This run uses the ASAP7 PDK with modified .lib files. The gates' delay, capacitance and power values were changed, so the results differ from those of the original ASAP7. The other PDK files (.lef, .gds, wire RC) are unchanged.

### src/rtl/uart_cmd_ctrl_if.sv
// Signal bundle between the UART command controller and its neighbours:
// the UART receiver, the register file and the TX FIFO.
interface uart_cmd_ctrl_if #(
    parameter int DATA_WIDTH = 8,
    parameter int ADDR_WIDTH = 4
);
    // All *_VLD / *En signals are single-cycle strobes with no acknowledge.
    // The only flow control is FIFO_FULL: a TX_D_VLD strobe is issued only
    // in a cycle where FIFO_FULL is low, and that strobe counts as the push.
    logic [DATA_WIDTH-1:0] RX_P_DATA;
    logic                  RX_D_VLD;
    logic                  RX_ERR;
    logic [ADDR_WIDTH-1:0] RF_Address;
    logic                  RF_WrEn;
    logic                  RF_RdEn;
    logic [DATA_WIDTH-1:0] RF_WrData;
    logic [DATA_WIDTH-1:0] RF_RdData;
    logic                  RF_RdData_VLD;
    logic [DATA_WIDTH-1:0] TX_P_DATA;
    logic                  TX_D_VLD;
    logic                  FIFO_FULL;
    logic                  Busy;
    logic                  CMD_ERR;

    modport master (
        input  RX_P_DATA, RX_D_VLD, RX_ERR, RF_RdData, RF_RdData_VLD, FIFO_FULL,
        output RF_Address, RF_WrEn, RF_RdEn, RF_WrData, TX_P_DATA, TX_D_VLD,
               Busy, CMD_ERR
    );

    modport slave (
        output RX_P_DATA, RX_D_VLD, RX_ERR, RF_RdData, RF_RdData_VLD, FIFO_FULL,
        input  RF_Address, RF_WrEn, RF_RdEn, RF_WrData, TX_P_DATA, TX_D_VLD,
               Busy, CMD_ERR
    );
endinterface

### src/rtl/uart_cmd_ctrl.sv
// Decodes UART write/read frames into register-file accesses and pushes
// read responses into the TX FIFO.
module uart_cmd_ctrl #(
    parameter int                    DATA_WIDTH = 8,
    parameter int                    ADDR_WIDTH = 4,
    parameter logic [DATA_WIDTH-1:0] WR_CMD     = 8'hAA,
    parameter logic [DATA_WIDTH-1:0] RD_CMD     = 8'hBB,
    parameter int                    RD_TIMEOUT = 15
) (
    input  logic             CLK,
    input  logic             RST,
    uart_cmd_ctrl_if.master  bus,
    output logic [2:0]       dbg_state
);

    typedef enum logic [2:0] {
        IDLE    = 3'd0,
        WR_ADDR = 3'd1,
        WR_DATA = 3'd2,
        RD_ADDR = 3'd3,
        RD_WAIT = 3'd4,
        TX_PUSH = 3'd5
    } state_t;

    localparam int               CNT_W    = $clog2(RD_TIMEOUT + 1);
    localparam logic [CNT_W-1:0] CNT_LAST = CNT_W'(RD_TIMEOUT - 1);

    state_t                state_q, state_n;
    logic [ADDR_WIDTH-1:0] addr_q, addr_n;
    logic [DATA_WIDTH-1:0] wr_data_q, wr_data_n;
    logic [DATA_WIDTH-1:0] tx_data_q, tx_data_n;
    logic [CNT_W-1:0]      cnt_q, cnt_n;
    logic                  wr_en_q, wr_en_n;
    logic                  rd_en_q, rd_en_n;
    logic                  err_q, err_n;
    logic                  addr_ok;
    logic                  rx_ok;

    // An address byte is only legal if it fits the register-file address space.
    assign addr_ok = ((bus.RX_P_DATA >> ADDR_WIDTH) == '0);
    assign rx_ok   = bus.RX_D_VLD && !bus.RX_ERR;

    always_ff @(posedge CLK) begin
        if (RST) begin
            state_q   <= IDLE;
            addr_q    <= '0;
            wr_data_q <= '0;
            tx_data_q <= '0;
            cnt_q     <= '0;
            wr_en_q   <= 1'b0;
            rd_en_q   <= 1'b0;
            err_q     <= 1'b0;
        end else begin
            state_q   <= state_n;
            addr_q    <= addr_n;
            wr_data_q <= wr_data_n;
            tx_data_q <= tx_data_n;
            cnt_q     <= cnt_n;
            wr_en_q   <= wr_en_n;
            rd_en_q   <= rd_en_n;
            err_q     <= err_n;
        end
    end

    always_comb begin
        state_n   = state_q;
        addr_n    = addr_q;
        wr_data_n = wr_data_q;
        tx_data_n = tx_data_q;
        cnt_n     = cnt_q;
        wr_en_n   = 1'b0;
        rd_en_n   = 1'b0;
        err_n     = 1'b0;
        case (state_q)
            IDLE: begin
                if (rx_ok) begin
                    if (bus.RX_P_DATA == WR_CMD) begin
                        state_n = WR_ADDR;
                    end else if (bus.RX_P_DATA == RD_CMD) begin
                        state_n = RD_ADDR;
                    end
                end
            end
            WR_ADDR, RD_ADDR: begin
                if (bus.RX_D_VLD) begin
                    if (bus.RX_ERR || !addr_ok) begin
                        err_n   = 1'b1;
                        state_n = IDLE;
                    end else begin
                        addr_n = bus.RX_P_DATA[ADDR_WIDTH-1:0];
                        if (state_q == WR_ADDR) begin
                            state_n = WR_DATA;
                        end else begin
                            rd_en_n = 1'b1;
                            cnt_n   = '0;
                            state_n = RD_WAIT;
                        end
                    end
                end
            end
            WR_DATA: begin
                if (bus.RX_D_VLD) begin
                    state_n = IDLE;
                    if (bus.RX_ERR) begin
                        err_n = 1'b1;
                    end else begin
                        wr_en_n   = 1'b1;
                        wr_data_n = bus.RX_P_DATA;
                    end
                end
            end
            RD_WAIT: begin
                // Bytes arriving while a read is outstanding are dropped and flagged.
                err_n = bus.RX_D_VLD;
                cnt_n = cnt_q + 1'b1;
                if (bus.RF_RdData_VLD) begin
                    tx_data_n = bus.RF_RdData;
                    state_n   = TX_PUSH;
                end else if (cnt_q == CNT_LAST) begin
                    err_n   = 1'b1;
                    state_n = IDLE;
                end
            end
            TX_PUSH: begin
                err_n = bus.RX_D_VLD;
                if (!bus.FIFO_FULL) begin
                    state_n = IDLE;
                end
            end
            default: state_n = IDLE;
        endcase
    end

    assign bus.RF_Address = addr_q;
    assign bus.RF_WrEn    = wr_en_q;
    assign bus.RF_RdEn    = rd_en_q;
    assign bus.RF_WrData  = wr_data_q;
    assign bus.TX_P_DATA  = tx_data_q;
    assign bus.TX_D_VLD   = (state_q == TX_PUSH) && !bus.FIFO_FULL;
    assign bus.Busy       = (state_q != IDLE);
    assign bus.CMD_ERR    = err_q;
    assign dbg_state      = state_q;

endmodule

### src/flat_wrapper.sv
// flat-port wrapper written by rule: the top's interface ports become plain ports
module uart_cmd_ctrl_flat 
#(
    parameter int                    DATA_WIDTH = 8,
    parameter int                    ADDR_WIDTH = 4,
    parameter logic [DATA_WIDTH-1:0] WR_CMD     = 8'hAA,
    parameter logic [DATA_WIDTH-1:0] RD_CMD     = 8'hBB,
    parameter int                    RD_TIMEOUT = 15
)
  (CLK, RST, dbg_state, bus_RX_P_DATA, bus_RX_D_VLD, bus_RX_ERR, bus_RF_RdData, bus_RF_RdData_VLD, bus_FIFO_FULL, bus_RF_Address, bus_RF_WrEn, bus_RF_RdEn, bus_RF_WrData, bus_TX_P_DATA, bus_TX_D_VLD, bus_Busy, bus_CMD_ERR);
  uart_cmd_ctrl_if #(.DATA_WIDTH(DATA_WIDTH), .ADDR_WIDTH(ADDR_WIDTH)) bus_i ();
  input  logic CLK;
  input  logic RST;
  output logic [2:0] dbg_state;
  input wire logic [$bits(bus_i.RX_P_DATA)-1:0] bus_RX_P_DATA;
  input wire logic [$bits(bus_i.RX_D_VLD)-1:0] bus_RX_D_VLD;
  input wire logic [$bits(bus_i.RX_ERR)-1:0] bus_RX_ERR;
  input wire logic [$bits(bus_i.RF_RdData)-1:0] bus_RF_RdData;
  input wire logic [$bits(bus_i.RF_RdData_VLD)-1:0] bus_RF_RdData_VLD;
  input wire logic [$bits(bus_i.FIFO_FULL)-1:0] bus_FIFO_FULL;
  output wire logic [$bits(bus_i.RF_Address)-1:0] bus_RF_Address;
  output wire logic [$bits(bus_i.RF_WrEn)-1:0] bus_RF_WrEn;
  output wire logic [$bits(bus_i.RF_RdEn)-1:0] bus_RF_RdEn;
  output wire logic [$bits(bus_i.RF_WrData)-1:0] bus_RF_WrData;
  output wire logic [$bits(bus_i.TX_P_DATA)-1:0] bus_TX_P_DATA;
  output wire logic [$bits(bus_i.TX_D_VLD)-1:0] bus_TX_D_VLD;
  output wire logic [$bits(bus_i.Busy)-1:0] bus_Busy;
  output wire logic [$bits(bus_i.CMD_ERR)-1:0] bus_CMD_ERR;
  assign bus_i.RX_P_DATA = bus_RX_P_DATA;
  assign bus_i.RX_D_VLD = bus_RX_D_VLD;
  assign bus_i.RX_ERR = bus_RX_ERR;
  assign bus_i.RF_RdData = bus_RF_RdData;
  assign bus_i.RF_RdData_VLD = bus_RF_RdData_VLD;
  assign bus_i.FIFO_FULL = bus_FIFO_FULL;
  assign bus_RF_Address = bus_i.RF_Address;
  assign bus_RF_WrEn = bus_i.RF_WrEn;
  assign bus_RF_RdEn = bus_i.RF_RdEn;
  assign bus_RF_WrData = bus_i.RF_WrData;
  assign bus_TX_P_DATA = bus_i.TX_P_DATA;
  assign bus_TX_D_VLD = bus_i.TX_D_VLD;
  assign bus_Busy = bus_i.Busy;
  assign bus_CMD_ERR = bus_i.CMD_ERR;
  uart_cmd_ctrl #(.DATA_WIDTH(DATA_WIDTH), .ADDR_WIDTH(ADDR_WIDTH), .WR_CMD(WR_CMD), .RD_CMD(RD_CMD), .RD_TIMEOUT(RD_TIMEOUT)) u_core (.CLK(CLK), .RST(RST), .bus(bus_i), .dbg_state(dbg_state));
endmodule
### config.mk
export PLATFORM = asap7
export DESIGN_NAME = uart_cmd_ctrl_flat
export DESIGN_NICKNAME = d
export VERILOG_FILES = /design/src/rtl/uart_cmd_ctrl_if.sv /design/src/rtl/uart_cmd_ctrl.sv /design/src/flat_wrapper.sv
export SDC_FILE = /design/constraint.sdc
export NUM_CORES = 1
export LEC_CHECK = 0
export ABC_AREA = 1
export BC_NLDM_LIB_FILES = /design/modified/asap7sc7p5t_AO_RVT_FF_nldm_211120.lib /design/modified/asap7sc7p5t_INVBUF_RVT_FF_nldm_220122.lib /design/modified/asap7sc7p5t_OA_RVT_FF_nldm_211120.lib /design/modified/asap7sc7p5t_SIMPLE_RVT_FF_nldm_211120.lib /design/modified/asap7sc7p5t_SEQ_RVT_FF_nldm_220123.lib
export BUFFER_PORTS_ARGS = -buffer_cell BUFx4_ASAP7_75t_R
export CAP_MARGIN = 10
export CORE_MARGIN = 1
export CORE_UTILIZATION = 43
export CORNER = BC
export DETAILED_ROUTE_END_ITERATION = 6
export PLACE_DENSITY = 0.68
export SLEW_MARGIN = 25
export SYNTH_ARGS = -nofsm -noshare
export SYNTH_HDL_FRONTEND = slang
export SYNTH_SLANG_ARGS = --single-unit
### constraint.sdc
# times in ps, capacitances in fF
create_clock -name CLK -period 182 [get_ports CLK]
set_input_delay 27.3 -clock CLK [delete_from_list [all_inputs] [get_ports CLK]]
set_output_delay 27.3 -clock CLK [all_outputs]
set_load 10 [all_outputs]
### asap7_excerpts/config.mk
# Excerpt of asap7/config.mk
# A value set with ?= is a default, which the design's own settings replace.
export DONT_USE_CELLS          = *x1p*_ASAP7* *xp*_ASAP7*
export DONT_USE_CELLS          += SDF* ICG*
export IO_PLACER_H             ?= M4
export IO_PLACER_V             ?= M5
export MIN_ROUTING_LAYER       ?= M2
export MIN_CLK_ROUTING_LAYER   ?= M4
export MAX_ROUTING_LAYER       ?= M7
### asap7_excerpts/tech.lef
# Excerpt of asap7/lef/asap7_tech_1x_201209.lef
LAYER M1
  TYPE ROUTING ;
  DIRECTION VERTICAL ;
  PITCH 0.036 ;
  WIDTH 0.018 ;
END M1
LAYER M2
  TYPE ROUTING ;
  DIRECTION HORIZONTAL ;
  WIDTH 0.018 ;
  PITCH 0.045 0.036 ;
END M2
LAYER M3
  TYPE ROUTING ;
  DIRECTION VERTICAL ;
  PITCH 0.036 ;
  WIDTH 0.018 ;
END M3
LAYER M4
  TYPE ROUTING ;
  DIRECTION HORIZONTAL ;
  PITCH 0.048 ;
  WIDTH 0.024 ;
END M4
LAYER M5
  TYPE ROUTING ;
  DIRECTION VERTICAL ;
  PITCH 0.048 ;
  WIDTH 0.024 ;
END M5
LAYER M6
  TYPE ROUTING ;
  DIRECTION HORIZONTAL ;
  PITCH 0.064 ;
  WIDTH 0.032 ;
END M6
LAYER M7
  TYPE ROUTING ;
  DIRECTION VERTICAL ;
  PITCH 0.064 ;
  WIDTH 0.032 ;
  TYPE ROUTING ;
  DIRECTION VERTICAL ;
END M7
# Excerpt of asap7/lef/asap7sc7p5t_28_R_1x_220121a.lef
SITE asap7sc7p5t
  CLASS CORE ;
  SIZE 0.054 BY 0.270 ;
END asap7sc7p5t
### asap7_excerpts/setRC.tcl
# Excerpt of asap7/setRC.tcl
# Resistance in kohm and capacitance in fF, per um of wire. Final timing uses extracted values instead.
set_layer_rc -layer M2 -resistance 4.62311E-02 -capacitance 1.84542E-01
set_layer_rc -layer M3 -resistance 3.63251E-02 -capacitance 1.53955E-01
set_layer_rc -layer M4 -resistance 2.03083E-02 -capacitance 1.89434E-01
set_layer_rc -layer M5 -resistance 1.93005E-02 -capacitance 1.71593E-01
set_layer_rc -layer M6 -resistance 1.18619E-02 -capacitance 1.76146E-01
set_layer_rc -layer M7 -resistance 1.25311E-02 -capacitance 1.47030E-01
set_wire_rc -signal -resistance 3.23151E-02 -capacitance 1.73323E-01
set_wire_rc -clock -resistance 5.13971E-02 -capacitance 1.44549E-01
### asap7_excerpts/modified/cells.lib
/* modified .lib (not the original values) */
/* Excerpt of the modified library that the flow read. It holds, for a selection of cell families,
   the type with the most total area after synthesis of the first run. Some cells of the worst setup
   path after synthesis of the first run are included. Delay tables are given for some arcs of that
   path, cut to the rows and columns near its slews and loads. Where several tables fit an arc's
   edges, the slowest sets its delay; tables that set no delay on this path are left out. Further
   tables are examples, with their first few index points only. Units and nominal conditions, the
   same in each file, are given once. Other cells, attributes and tables are omitted. */
/* /design/modified/asap7sc7p5t_AO_RVT_FF_nldm_211120.lib (modified) */
library (asap7sc7p5t_AO_RVT_FF_nldm_211120) {
  delay_model : table_lookup;
  capacitive_load_unit (1,ff);
  leakage_power_unit : "1pW";
  time_unit : "1ps";
  voltage_unit : "1V";
  nom_voltage : 0.77;
  lu_table_template (delay_template_7x7_x1) {
    variable_1 : input_net_transition;
    variable_2 : total_output_net_capacitance;
  }
  cell (AO21x1_ASAP7_75t_R) {
    area : 0.08748;
    leakage_power () {
      value : 79.5546;
    }
    pin (Y) {
      direction : output;
      function : "(A1 * A2) + (B)";
      timing () {
        related_pin : "A1";
        timing_sense : positive_unate;
        timing_type : combinational;
        cell_rise (delay_template_7x7_x1) {
          index_1 ("5, 10, 20");
          index_2 ("0.72, 1.44, 2.88");
          values ( \
            "11.8133, 13.9926, 17.896", \
            "12.6544, 14.8373, 18.7356", \
            "14.0471, 16.2699, 20.2096" \
          );
        }
      }
    }
    pin (A1) {
      direction : input;
      capacitance : 0.78741;
    }
    pin (A2) {
      direction : input;
      capacitance : 0.8054;
    }
    pin (B) {
      direction : input;
      capacitance : 0.805768;
    }
  }
}
/* /design/modified/asap7sc7p5t_INVBUF_RVT_FF_nldm_220122.lib (modified) */
library (asap7sc7p5t_INVBUF_RVT_FF_nldm_211120) {
  lu_table_template (delay_template_7x7_x1) {
    variable_1 : input_net_transition;
    variable_2 : total_output_net_capacitance;
  }
  power_lut_template (power_template_7x7_x1) {
    variable_1 : input_transition_time;
    variable_2 : total_output_net_capacitance;
  }
  cell (BUFx12f_ASAP7_75t_R) {
    area : 0.26244;
    leakage_power () {
      value : 323.553;
    }
    pin (Y) {
      direction : output;
      function : "A";
      timing () {
        related_pin : "A";
        timing_sense : positive_unate;
        timing_type : combinational;
        cell_fall (delay_template_7x7_x1) {
          index_1 ("5, 10, 20");
          index_2 ("5.76, 11.52");
          values ( \
            "8.5764, 9.79923", \
            "9.69836, 10.9221", \
            "11.8053, 13.0385" \
          );
        }
      }
    }
    pin (A) {
      direction : input;
      capacitance : 2.47166;
    }
  }
  cell (INVx1_ASAP7_75t_R) {
    area : 0.04374;
    leakage_power () {
      value : 23.4837;
    }
    pin (Y) {
      direction : output;
      function : "!A";
      internal_power () {
        related_pin : "A";
        rise_power (power_template_7x7_x1) {
          index_1 ("5, 10, 20");
          index_2 ("0.72, 1.44");
          values ( \
            "0.112402, 0.115764", \
            "0.108224, 0.110247", \
            "0.109683, 0.110474" \
          );
        }
      }
    }
    pin (A) {
      direction : input;
      capacitance : 0.970877;
    }
  }
  cell (INVx2_ASAP7_75t_R) {
    area : 0.05832;
    pin (Y) {
      direction : output;
      function : "!A";
      timing () {
        related_pin : "A";
        timing_sense : negative_unate;
        timing_type : combinational;
        cell_fall (delay_template_7x7_x1) {
          index_1 ("5, 10, 20");
          index_2 ("11.52, 23.04");
          values ( \
            "12.0696, 21.9133", \
            "13.2417, 23.0815", \
            "15.5476, 25.4283" \
          );
        }
      }
    }
    pin (A) {
      direction : input;
      capacitance : 1.87504;
    }
  }
}
/* /design/modified/asap7sc7p5t_OA_RVT_FF_nldm_211120.lib (modified) */
library (asap7sc7p5t_OA_RVT_FF_nldm_211120) {
  lu_table_template (delay_template_7x7_x1) {
    variable_1 : input_net_transition;
    variable_2 : total_output_net_capacitance;
  }
  power_lut_template (power_template_7x7_x1) {
    variable_1 : input_transition_time;
    variable_2 : total_output_net_capacitance;
  }
  cell (OA211x2_ASAP7_75t_R) {
    area : 0.11664;
    pin (Y) {
      direction : output;
      function : "(A1 * B * C) + (A2 * B * C)";
      timing () {
        related_pin : "B";
        timing_sense : positive_unate;
        timing_type : combinational;
        when : "(A1 * !A2 * C)";
        cell_rise (delay_template_7x7_x1) {
          index_1 ("5, 10, 20");
          index_2 ("1.44, 2.88");
          values ( \
            "11.5915, 13.2582", \
            "12.1827, 13.849", \
            "13.4211, 15.0876" \
          );
        }
      }
    }
    pin (A1) {
      direction : input;
      capacitance : 0.752221;
    }
    pin (A2) {
      direction : input;
      capacitance : 0.792882;
    }
    pin (B) {
      direction : input;
      capacitance : 0.607454;
    }
    pin (C) {
      direction : input;
      capacitance : 0.621693;
    }
  }
  cell (OA21x2_ASAP7_75t_R) {
    area : 0.10206;
    leakage_power () {
      value : 91.1626;
    }
    pin (Y) {
      direction : output;
      function : "(A1 * B) + (A2 * B)";
      internal_power () {
        related_pin : "B";
        when : "(!A1 * A2)";
        rise_power (power_template_7x7_x1) {
          index_1 ("5, 10, 20");
          index_2 ("1.44, 2.88");
          values ( \
            "0.128238, 0.134173", \
            "0.124753, 0.130294", \
            "0.121944, 0.125909" \
          );
        }
      }
    }
    pin (A1) {
      direction : input;
      capacitance : 0.859516;
    }
    pin (A2) {
      direction : input;
      capacitance : 0.901401;
    }
    pin (B) {
      direction : input;
      capacitance : 0.884486;
    }
  }
}
/* /design/modified/asap7sc7p5t_SIMPLE_RVT_FF_nldm_211120.lib (modified) */
library (asap7sc7p5t_SIMPLE_RVT_FF_nldm_250407) {
  lu_table_template (delay_template_7x7) {
    variable_1 : input_net_transition;
    variable_2 : total_output_net_capacitance;
  }
  cell (AND3x1_ASAP7_75t_R) {
    area : 0.08748;
    cell_leakage_power : 68.3512;
    leakage_power () {
      value : 68.3512;
    }
    pin (Y) {
      direction : output;
      function : "(A * B * C)";
      timing () {
        related_pin : "A";
        timing_sense : positive_unate;
        timing_type : combinational;
        cell_rise (delay_template_7x7) {
          index_1 ("5, 10");
          index_2 ("0.72, 1.44, 2.88");
          values ( \
            "15.5534, 18.0812, 22.3976", \
            "16.7933, 19.3071, 23.6168" \
          );
        }
      }
    }
    pin (A) {
      direction : input;
      capacitance : 0.908118;
    }
    pin (B) {
      direction : input;
      capacitance : 0.851301;
    }
    pin (C) {
      direction : input;
      capacitance : 0.89713;
    }
  }
  cell (NAND2x1_ASAP7_75t_R) {
    area : 0.08748;
    cell_leakage_power : 92.739;
    leakage_power () {
      value : 92.739;
    }
    pin (Y) {
      direction : output;
      function : "(!A) + (!B)";
      timing () {
        related_pin : "B";
        timing_sense : negative_unate;
        timing_type : combinational;
        cell_rise (delay_template_7x7) {
          index_1 ("5, 10");
          index_2 ("0.72, 1.44");
          values ( \
            "5.73124, 7.64712", \
            "7.17956, 9.12308" \
          );
        }
      }
    }
    pin (A) {
      direction : input;
      capacitance : 1.30557;
    }
    pin (B) {
      direction : input;
      capacitance : 1.30747;
    }
  }
  cell (NOR2x1_ASAP7_75t_R) {
    area : 0.08748;
    cell_leakage_power : 33.0285;
    leakage_power () {
      value : 33.0285;
    }
    pin (Y) {
      direction : output;
      function : "(!A * !B)";
      timing () {
        related_pin : "A";
        timing_sense : negative_unate;
        timing_type : combinational;
        cell_rise (delay_template_7x7) {
          index_1 ("5, 10");
          index_2 ("0.72, 1.44");
          values ( \
            "4.05001, 5.1776", \
            "4.77748, 5.94106" \
          );
        }
      }
    }
    pin (A) {
      direction : input;
      capacitance : 1.35091;
    }
    pin (B) {
      direction : input;
      capacitance : 1.3692;
    }
  }
  cell (OR2x2_ASAP7_75t_R) {
    area : 0.08748;
    cell_leakage_power : 123.887;
    leakage_power () {
      value : 123.887;
    }
    pin (Y) {
      direction : output;
      function : "(A) + (B)";
    }
    pin (A) {
      direction : input;
      capacitance : 0.556895;
    }
    pin (B) {
      direction : input;
      capacitance : 0.554881;
    }
  }
  cell (OR5x1_ASAP7_75t_R) {
    area : 0.11664;
    pin (Y) {
      direction : output;
      function : "(A) + (B) + (C) + (D) + (E)";
      timing () {
        related_pin : "C";
        timing_sense : positive_unate;
        timing_type : combinational;
        cell_fall (delay_template_7x7) {
          index_1 ("20, 40");
          index_2 ("0.72, 1.44");
          values ( \
            "22.0824, 24.2417", \
            "24.3035, 26.4999" \
          );
        }
      }
    }
    pin (A) {
      direction : input;
      capacitance : 0.55032;
    }
    pin (B) {
      direction : input;
      capacitance : 0.506804;
    }
    pin (C) {
      direction : input;
      capacitance : 0.50486;
    }
    pin (D) {
      direction : input;
      capacitance : 0.505254;
    }
    pin (E) {
      direction : input;
      capacitance : 0.5448;
    }
  }
}
/* /design/modified/asap7sc7p5t_SEQ_RVT_FF_nldm_220123.lib (modified) */
library (asap7sc7p5t_SEQ_RVT_FF_nldm_220123) {
  lu_table_template (delay_template_7x7) {
    variable_1 : input_net_transition;
    variable_2 : total_output_net_capacitance;
  }
  power_lut_template (passive_power_template_7x1) {
    variable_1 : input_transition_time;
  }
  cell (DFFHQNx1_ASAP7_75t_R) {
    area : 0.2916;
    leakage_power () {
      value : 183.852;
    }
    pin (QN) {
      direction : output;
      function : "IQN";
      timing () {
        related_pin : "CLK";
        timing_sense : non_unate;
        timing_type : rising_edge;
        cell_rise (delay_template_7x7) {
          index_1 ("5, 10, 20");
          index_2 ("0.72, 1.44, 2.88");
          values ( \
            "20.928, 22.9934, 26.3704", \
            "21.9032, 23.944, 27.3248", \
            "23.4929, 25.5595, 28.9358" \
          );
        }
      }
    }
    pin (CLK) {
      direction : input;
      capacitance : 0.579431;
      internal_power () {
        when : "(!D * !QN)";
        fall_power (passive_power_template_7x1) {
          index_1 ("5, 10, 20");
          values ( \
            "0.401466, 0.398225, 0.395341" \
          );
        }
      }
    }
    pin (D) {
      direction : input;
      capacitance : 0.689698;
    }
    ff (IQN,IQNN) {
      clocked_on : "CLK";
      next_state : "!D";
    }
  }
}
The following results are with the modified .lib, not the original.
## Word level (Yosys, flattened, before mapping)

Index checks and enable logic that the tools add are counted.

| storage, ports and cells | value |
|---|---|
| bits of input ports | 22 |
| logic and storage cells | 72 |
| register bits | 30 |
| output and inout port bits | 28 |

| cells by class | value |
|---|---|
| equality and inequality tests | 16 |
| mux-type cells | 24 |
| bitwise logic cells | 5 |
| add/sub/neg operators | 1 |
| reduce and logical (&&, ||, !) cells | 18 |

Operators with widths:

| kind | number |
|---|---|
| $mux 3 | 10 |
| $eq 8x8->1 const B | 2 |
| $pmux 3 s5 | 1 |
| $mux 4 | 3 |
| $ne 2x2->1 const B | 5 |
| $logic_not 8->1 | 1 |
| $mux 1 | 8 |
| $pmux 4 s2 | 1 |
| $eq 3x2->1 const B | 2 |
| $eq 3x3->1 const B | 2 |
| $reduce_and 3->1 | 2 |
| $reduce_and 6->1 | 1 |
| $not 1->1 | 5 |
| $add 4x1->4 const B | 1 |
| $eq 4x4->1 const B | 1 |
| $pmux 1 s4 | 1 |
| $reduce_and 4->1 | 1 |
| $reduce_or 4->1 | 1 |
| $eq 3x1->1 const B | 1 |
| $logic_not 1->1 | 3 |
| $logic_not 3->1 | 1 |
| $ne 3x1->1 const B | 1 |
| $ne 3x2->1 const B | 1 |
| $reduce_bool 3->1 | 1 |
| 7 further kinds | 8 |

## Depth between registers and ports, before layout

Gate-level depths: netlist of the first run.

| logic depth | value |
|---|---|
| depth in word-level cells | 6 |
| depth in mapped cells | 9 |
| mapped depth without buffers | 8 |

## Worst setup path after synthesis of the first run

OpenSTA, ideal clock, no wires.

| path | value |
|---|---|
| kind | reg2reg |
| start | register u_core.state_q[0], in the netlist u_core.dbg_state[0] |
| end | register u_core.wr_data_q[5], in the netlist u_core.bus.RF_WrData[5] |
| clock period less this slack | 121.1 ps |
| setup slack | 60.9 ps |
| library setup time | 9.2 ps |
| data arrival time | 111.9 ps |
| data required time | 172.8 ps |
| path buffers | 3 |
| stages on the path, launching flop included | 8 |
| cell sequence | DFFHQNx1 -> BUFx12f -> INVx2 -> OR5x1 -> BUFx6f -> BUFx12f -> NAND2x1 -> OA211x2 |

| between the ends | value |
|---|---|
| cells in the longest elaborated chain, start to end | 2 |

RTL lines:

| item | line | RTL |
|---|---|---|
| start, declared | uart_cmd_ctrl.sv:28 | `state_t state_q, state_n;` |
| start signal, assigned | uart_cmd_ctrl.sv:54 | `state_q <= state_n;` |
| $eq 3x2->1 | uart_cmd_ctrl.sv:74 | `case (state_q)` |
| $reduce_and 3->1 (no source line) | n/a |  |
| end signal, assigned | uart_cmd_ctrl.sv:56 | `wr_data_q <= wr_data_n;` |
| end, declared | uart_cmd_ctrl.sv:30 | `logic [DATA_WIDTH-1:0] wr_data_q, wr_data_n;` |

Every way passes these cells.
A chain may end at the register's enable or synchronous reset.

## Final worst setup path of the first run

| path | value |
|---|---|
| start | register u_core.state_q[0], in the netlist u_core.dbg_state[0] |
| end | output port bus_Busy |

| between the ends | value |
|---|---|
| cells in the longest elaborated chain, start to end | 1 |

RTL lines:

| item | line | RTL |
|---|---|---|
| $reduce_bool 3->1 | uart_cmd_ctrl.sv:140 | `assign bus.Busy = (state_q != IDLE);` |
| end, declared | flat_wrapper.sv:27 | `output wire logic [$bits(bus_i.Busy)-1:0] bus_Busy;` |

Every way passes these cells.

## Use of the excerpt's cells after synthesis of the first run

Instances and area:

| cell type | number | area (µm²) |
|---|---|---|
| DFFHQNx1 | 30 | 8.748 |
| OA21x2 | 32 | 3.266 |
| INVx1 | 40 | 1.750 |
| NAND2x1 | 16 | 1.400 |
| OA211x2 | 11 | 1.283 |
| NOR2x1 | 14 | 1.225 |
| BUFx12f | 2 | 0.525 |
| AND3x1 | 3 | 0.262 |
| AO21x1 | 3 | 0.262 |
| OR2x2 | 2 | 0.175 |
| INVx2 | 2 | 0.117 |
| OR5x1 | 1 | 0.117 |
| other types (10) | 40 | 4.811 |
| total | 196 | 23.940 |

## Worst setup path after synthesis of the first run, arc by arc

OpenSTA, ideal clock, no wires.

| start of the path | value |
|---|---|
| kind | reg2reg |
| launch clock arrival | 0.0 ps |

Arcs:

| cell type | timing arc | transitions | input transition (ps) | fanout | load capacitance (fF) | cell delay (ps) | output arrival (ps) |
|---|---|---|---|---|---|---|---|
| DFFHQNx1 | CLK->QN | rise->rise | 0.0 | 1 | 2.47 | 24.5 | 24.5 |
| BUFx12f | A->Y | rise->rise | 14.6 | 5 | 10.42 | 11.2 | 35.6 |
| INVx2 | A->Y | rise->fall | 6.9 | 3 | 11.86 | 12.8 | 48.4 |
| OR5x1 | C->Y | fall->fall | 22.4 | 1 | 1.26 | 24.0 | 72.4 |
| BUFx6f | A->Y | fall->fall | 9.8 | 8 | 11.62 | 12.4 | 84.8 |
| BUFx12f | A->Y | fall->fall | 9.3 | 10 | 9.02 | 10.2 | 95.0 |
| NAND2x1 | B->Y | fall->rise | 5.7 | 1 | 0.61 | 5.6 | 100.7 |
| OA211x2 | B->Y | rise->rise | 9.6 | 1 | 0.69 | 11.3 | 111.9 |

| end of the path | value |
|---|---|
| data arrival time | 111.9 ps |
| data required time | 172.8 ps |
| setup slack | 60.9 ps |

The following results are with the modified .lib, not the original.
==> results.md, run 1 <==
- CTS Buffer Depth: 2
- Maximum level of the CTS H-tree: 2
- First-pass iteration count of the detailed router: 3
- CTS tree: done
- Count of antenna diodes in the layout: 0
- Maximum single-stage delay on the critical path: between 40 and 50 ps
- Static Leakage: around 0.018 uW
- Arrival time of the worst setup path: 127 ps
- Global routing's busiest layer: M2
- Max Clock Skew: approximately 2.5 ps
- Syn Nets: roughly 220
- Max-slew violations: 0
- Via total after detailed routing: about 1700
- CORE AREA: roughly 54 um2
- Class of the most critical setup path: register to primary output
- Share of the synthesized area in the top cell type: about 37%
- Number of warnings issued by yosys: 1
- Total power: approximately 500 uW
- Crit path cell chain: NAND2x2 > NOR2x1 > INVx1 > BUFx4
- Layout net count: between 200 and 300
- Overall die width: roughly 9.5 um
- Flops & latches, synth: 30
- Post-Syn Area per Cell: approximately 0.12 um2
- Design Area, Final: ~30 um2
- HPWL after detailed placement: between 300 and 400 um
- Headroom to the max-slew limit: about four fifths
- Clock sink count: 30
- Shortest period the worst path allows: 154 ps
- First-pass GRT wire length: 699 um
- Setup repair after global routing missed its margin: false
- DRC violations left: 0
- Unique masters post-synth: 22
- Share of the clock period used by the worst path after layout: 84.6%
- Grt ovf: 0
- Number of clock buffers inserted by TritonCTS: 5
- Die Outline Area: 89.5 um2
- Clk Tree Root Cell: BUFx2_ASAP7_75t_R
- Gr usage total: between 6 and 7%
- Most used DFF post-synth: DFFHQNx1_ASAP7_75t_R
- Finished Core Util: a little under three fifths
- Standard-cell row count: 27
- Number of buffers inserted by port buffering: 49
- Global routing M4 resource utilization: about 3.7%
- Wire length per cell: approximately 1.4 um
- Result of the run: completed
- Final Hold Violating Endpoints: 0
- Sum of routed wire length over all layers: between 400 and 500 um
- Final count of negative-setup-slack endpoints: 0
- Initial standard-cell utilization of the core: roughly 44%
- Top cells by instance count after synthesis: INVx1_ASAP7_75t_R (40), OA21x2_ASAP7_75t_R (32), DFFHQNx1_ASAP7_75t_R (30)
- Routed via count divided by cell count: 5.52
- Number of nets with antenna violations after detailed routing: 0
- IO Count: 50
- Synthesized netlist cell count: about 200
- Post-Layout Cell Count: 300
- Slew at the pin closest to its max-slew limit: between 60 and 70 ps
- DR iter-0 viols: 5
- Top cells by area, synth: DFFHQNx1_ASAP7_75t_R (37%), OA21x2_ASAP7_75t_R (14%), INVx1_ASAP7_75t_R (7.3%)
- Crit path launch type: register
- Pin count of the biggest net entering global routing: 18
- Required time worst endpoint: roughly 150 ps
- Number of gates given a new drive strength after cts: 0
- Achievable clock frequency: 6500 MHz
- Cell with the largest stage delay on the worst path: DFFHQNx1_ASAP7_75t_R
- Cell type contributing the most total cell area after synthesis: DFFHQNx1_ASAP7_75t_R
- Cell total after placement: slightly below 300
- Largest vdd supply drop: approximately 0.0034 V
- Setup total negative slack: 0 ps
- Most used standard cell by instance count after synthesis: INVx1_ASAP7_75t_R
- Class of the worst hold path: input pin to register
- Hold-fix buffer count after cts: 0
- Placed instance area: 29.5 um2
- Fraction of M2 tracks used by global routing: 12.6%
- Chip Height: roughly 9.5 um
- Async set-or-reset flop fraction in the synthesized netlist: 0%
- Syn Std Cell Area: 23.9 um2
- Worst-path clk slew: 17 ps
- Via count of the first global-routing pass: about 1600
- Share of final-layout standard cells stronger than drive strength 1: around half
- P&R area growth vs syn: 25.7%
- Share of the yosys chip area belonging to registers: around 37%
- Source-to-sink clock delay at the later pin of the worst-skew pair: roughly 26 ps
- M3 usage in global routing: around 11%
- Critical Path End Type: primary output
- Power density cells: 16600 mW/mm2
- Routability-driven placement congestion ratio: between 0.5 and 0.6
- Highest fanout seen on the critical path: 5
- Post-CTS Setup Inserts: 0
- Count of max-cap constraint violations: 0
logic make-up (layout without fill, tap and decap cells):
| logic type | Yosys count | after routing | share of synthesized area (%) |
|---|---|---|---|
| flops | 30 | 30 | 36.5 |
| buf+inv | 55 | 105 | 14.3 |
| compound gates | 58 | 58 | 25.9 |
| simple gates | 53 | 53 | 23.2 |
critical path, delay by kind of cell (launching register included):
kind                   cells  cell delay [ps]
and+or+nand+nor            2               32
buffers and inverters      2               26
DFF                        1               41
worst paths after layout:
kind | start | end | slack [ps] | depth (start not counted)
setup reg to reg | u_core.dbg_state[0] | u_core.dbg_state[2] | 48 | 8
hold / removal | RST | u_core.bus.RF_WrEn | 9 | 2
setup / recovery | u_core.dbg_state[0] | bus_Busy | 28 | 4
hold reg to reg | u_core.cnt_q[2] | u_core.cnt_q[2] | 33 | 2
per-stage QoR:
step	worst slack, ps	hold slack, ps
global route	24.2	7.23
CTS	28.5	8.35
floorplan	60.9	24.8
global placement	48.9	32.3
detailed placement	46.6	32.5
finish	28.1	9.19
metal layers:
layer / vias to the layer above / wire [um]
M6: 0 / 0
M3: 87 / 187
M4: 27 / 47
M5: 0 / 21
M1: 713 / -
M2: 830 / 162
M7: - / 0
report_power, final:
part	total, uW	internal (uW)	switching [uW]
registers	163	147	16.1
logic	195	50.5	145
clock network	142	41.1	101
total	500	239	262
state kept, by name, summed over array words and instances, names as in the netlist:
register               count
u_core.bus.RF_WrData       8
u_core.bus.RF_Address      4
u_core.bus.TX_P_DATA       8
u_core.bus.RF_RdEn         1
u_core.bus.CMD_ERR         1
u_core.dbg_state           3
u_core.cnt_q               4
u_core.bus.RF_WrEn         1
cells in the final DEF (no fill, tap or decap), types with 4 or more instances in the layout:
master                 n
BUFx2_ASAP7_75t_R      5
BUFx4_ASAP7_75t_R     49
DFFHQNx1_ASAP7_75t_R  30
INVx1_ASAP7_75t_R     40
NAND2x1_ASAP7_75t_R   16
NOR2x1_ASAP7_75t_R    14
NOR2x2_ASAP7_75t_R     8
NOR3x1_ASAP7_75t_R     4
OA211x2_ASAP7_75t_R   11
OA21x2_ASAP7_75t_R    32
OAI21x1_ASAP7_75t_R   12
area by class of cell:
cell class                      instances  area (um2)
Clock inverter                          2       0.131
Multi-Input combinational cell        111        11.8
Fill cell                             327        23.8
Clock buffer                            6       0.510
Timing Repair Buffer                   52        5.26
Inverter                               45        2.10
Tap cell                               54        1.57
Sequential cell                        30        8.75
Power figures use the tool's default switching activity.
==> run 2, diff against run 1 <==
--- a/config.mk
+++ b/config.mk
@@ -5,7 +5,7 @@
 export SDC_FILE = /design/constraint.sdc
 export NUM_CORES = 1
 export LEC_CHECK = 0
-export ABC_AREA = 1
+export ABC_AREA = 0
 export BC_NLDM_LIB_FILES = /design/modified/asap7sc7p5t_AO_RVT_FF_nldm_211120.lib /design/modified/asap7sc7p5t_INVBUF_RVT_FF_nldm_220122.lib /design/modified/asap7sc7p5t_OA_RVT_FF_nldm_211120.lib /design/modified/asap7sc7p5t_SIMPLE_RVT_FF_nldm_211120.lib /design/modified/asap7sc7p5t_SEQ_RVT_FF_nldm_220123.lib
 export BUFFER_PORTS_ARGS = -buffer_cell BUFx4_ASAP7_75t_R
 export CAP_MARGIN = 10
@@ -13,7 +13,7 @@
 export CORE_UTILIZATION = 43
 export CORNER = BC
 export DETAILED_ROUTE_END_ITERATION = 6
-export PLACE_DENSITY = 0.68
+export PLACE_DENSITY = 0.72
 export SLEW_MARGIN = 25
 export SYNTH_ARGS = -nofsm -noshare
 export SYNTH_HDL_FRONTEND = slang
==> constraint.sdc (replaced) <==
# times in ps, capacitances in fF
create_clock -name CLK -period 130 [get_ports CLK]
set_input_delay 19.5 -clock CLK [delete_from_list [all_inputs] [get_ports CLK]]
set_output_delay 19.5 -clock CLK [all_outputs]
set_load 10 [all_outputs]
The following results are with the modified .lib, not the original.
==> results.md, run 2 <==
- Layout net count: 260
- Syn Std Cell Area: 21.5 um2
- Headroom to the max-slew limit: approximately 90%
- Slew at the pin closest to its max-slew limit: approximately 30 ps
- CORE AREA: roughly 47 um2
- Worst-path clk slew: about 17 ps
- Post-Syn Area per Cell: between 0.1 and 0.15 um2
- Max Clock Skew: ~1.8 ps
- Result of the run: completed
- Hold-fix buffer count after cts: 0
- Sw frac: between 40% and 50%
- Number of buffers inserted by port buffering: 49
- HPWL after detailed placement: between 300 and 400 um
- Chip Height: 9.07 um
- Top cells by area, synth: DFFHQNx1_ASAP7_75t_R (41%), OA211x2_ASAP7_75t_R (12%), NAND2x1_ASAP7_75t_R (6.9%)
- Share of the clock period used by the worst path after layout: 98.8%
- Wire length per cell: roughly 1.6 um
- Total power: about 790 uW
- Source-to-sink clock delay at the later pin of the worst-skew pair: 25 ps
- Most frequent cells in the layout: BUFx4_ASAP7_75t_R (47), INVx1_ASAP7_75t_R (30), DFFHQNx1_ASAP7_75t_R (29)
- Finished Core Util: between 60 and 70%
- Required time worst endpoint: approximately 110 ps
- Max-slew violations: 0
- Synthesized netlist cell count: between 150 and 200
- Static Leakage: between 0.015 and 0.02 uW
- Pin count of the biggest net entering global routing: 21
- Share of final-layout standard cells stronger than drive strength 1: 49.0%
- Initial standard-cell utilization of the core: 45.4%
- Highest fanout seen on the critical path: 4
- Internal portion of total power: 451 uW
- Cell total after placement: between 200 and 300
- Largest vdd supply drop: between 0.005 and 0.006 V
- Sum of routed wire length over all layers: around 470 um
- Class of the worst hold path: input pin to register
- Maximum level of the CTS H-tree: 2
- Share of the synthesized area in the top cell type: around two fifths
- IO Count: 50
- Most used standard cell by instance count after synthesis: INVx1_ASAP7_75t_R
- Combinational fraction of design power: between 30% and 40%
- Die Outline Area: just over 80 um2
- Grt ovf: 0
- Share of the yosys chip area belonging to registers: around two fifths
- Shortest period the worst path allows: 128 ps
- Setup repair after global routing missed its margin: true
- Flops & latches, synth: 30
- M2 WL: 171 um
- Count of filler cells inserted in the layout: 251
- Syn Nets: about 190
- CTS Buffer Depth: 2
- Unique masters post-synth: 27
- Via count of the first global-routing pass: ~1800
- Top cells by instance count after synthesis: INVx1_ASAP7_75t_R (33), DFFHQNx1_ASAP7_75t_R (30), OA211x2_ASAP7_75t_R (23)
- Setup total negative slack: 0 ps
- Clk Tree Root Cell: BUFx2_ASAP7_75t_R
- Power density cells: 25800 mW/mm2
- Gr usage total: under 10%
- M4 wire length: approximately 46 um
- Number of clock buffers inserted by TritonCTS: 5
- Crit path launch type: register
- Post-Layout Cell Count: 289
- Clock network power share: between 30% and 40%
- Count of antenna diodes in the layout: 0
- Cell type contributing the most total cell area after synthesis: DFFHQNx1_ASAP7_75t_R
- Achievable clock frequency: around 7800 MHz
- Design Area, Final: slightly above 30 um2
- Routed via count divided by cell count: between 6 and 7
- Part of the power in registers: between 20% and 30%
- Count of max-cap constraint violations: 0
- Overall die width: around 9.1 um
- First-pass GRT wire length: ~760 um
- Leading cell type in the layout, fill and taps excluded: BUFx4_ASAP7_75t_R
- First-pass iteration count of the detailed router: 2
- Async set-or-reset flop fraction in the synthesized netlist: 0%
- Final Hold Violating Endpoints: 0
- Total net switching power: ~340 uW
- Highest metal layer with signal wires: M5
- Final count of negative-setup-slack endpoints: 0
- Number of nets with antenna violations after detailed routing: 0
- Via total after detailed routing: approximately 1700
- DR iter-0 viols: 16
- Clock sink count: 30
- Placed instance area: roughly 28 um2
- P&R area growth vs syn: 41.9%
- Arrival time of the worst setup path: 109 ps
- Standard-cell row count: 25
- Most used DFF post-synth: DFFHQNx1_ASAP7_75t_R
- Class of the most critical setup path: register to primary output
- Routability-driven placement congestion ratio: about 0.52
- Number of warnings issued by yosys: 1
- Critical Path End Type: primary output
- Wire length on M3: 232 um
- CTS tree: done
- DRC violations left: 0
-- run 2: cell types whose count changed after synthesis, sizes merged, moves of 3 or more --
cell and change:
AND3 +3, OR3 +4, AOI21 +5, NOR2 -16, INV -11, OA21 -30, OA211 +12, AOI221 +3
AO21 +10, NOR3 -4, OAI21 -11, OR4 +3
-- run 2: through the flow --
step	setup WS (ps)	hold WS [ps]
after floorplan	0.491	25.5
after global placement	3.85	29.5
after detailed placement	2.12	30.2
after CTS	0.174	6.53
after global routing	-2.08	6.21
final	1.60	7.19
-- run 2: path summary, 6_finish.rpt --
path | startpoint | end | slack, ps | cells past startpoint
setup / recovery | u_core.dbg_state[0] | bus_TX_D_VLD | 2 | 5
hold / removal | RST | u_core.bus.RF_WrEn | 7 | 2
setup reg to reg | u_core.dbg_state[0] | u_core.dbg_state[2] | 3 | 6
hold reg to reg | u_core.cnt_q[0] | u_core.cnt_q[0] | 30 | 2
-- run 2: what timing repair did --
| action | 4_1_cts | 5_1_grt |
|---|---|---|
| pin swaps | 0 | 3 |
| endpoints found under the setup margin | 2 | 4 |
| setup buffers | 3 | 4 |
| gates resized for setup | 11 | 3 |
-- run 2: kinds of logic after synthesis --
family | synth area share, %
buffers and inverters | 12.3
flip-flops | 40.7
AO/OA/AOI/OAI | 26.7
XOR/XNOR | 0.745
AND/OR/NAND/NOR | 19.6
-- run 2: power groups by stage --
stage                     combinational [uW]  clock, uW  sequential [uW]
after floorplan                          197          0              221
after global placement                   256          0              224
after detailed placement                 260          0              224
after CTS                                277        288              215
after global routing                     298        298              216
final                                    288        285              215
-- run 2: final cells by class --
| class | instances | area [um2] | share of cell area [%] |
|---|---|---|---|
| inverter | 34 | 1.57 | 5.16 |
| clock buffer | 8 | 1.15 | 3.77 |
| multi-input combinational | 96 | 10.2 | 33.5 |
| sequential | 30 | 8.76 | 28.7 |
| tap | 50 | 1.46 | 4.77 |
| timing repair buffer | 71 | 7.36 | 24.1 |
-- run 2: worst max-delay path, stage by stage (launching register included) --
cell                  delay, ps
DFFHQNx2_ASAP7_75t_R         28
BUFx6f_ASAP7_75t_R           10
BUFx6f_ASAP7_75t_R            8
OR4x1_ASAP7_75t_R            18
INVx1_ASAP7_75t_R             6
BUFx6f_ASAP7_75t_R           11
-- run 2: routing by layer --
layer	global-route usage (%)	vias to the layer above
M3	15.3	96
M6	0	0
M5	2.92	0
M1	-	713
M7	0	-
M4	3.83	29
M2	14.4	899
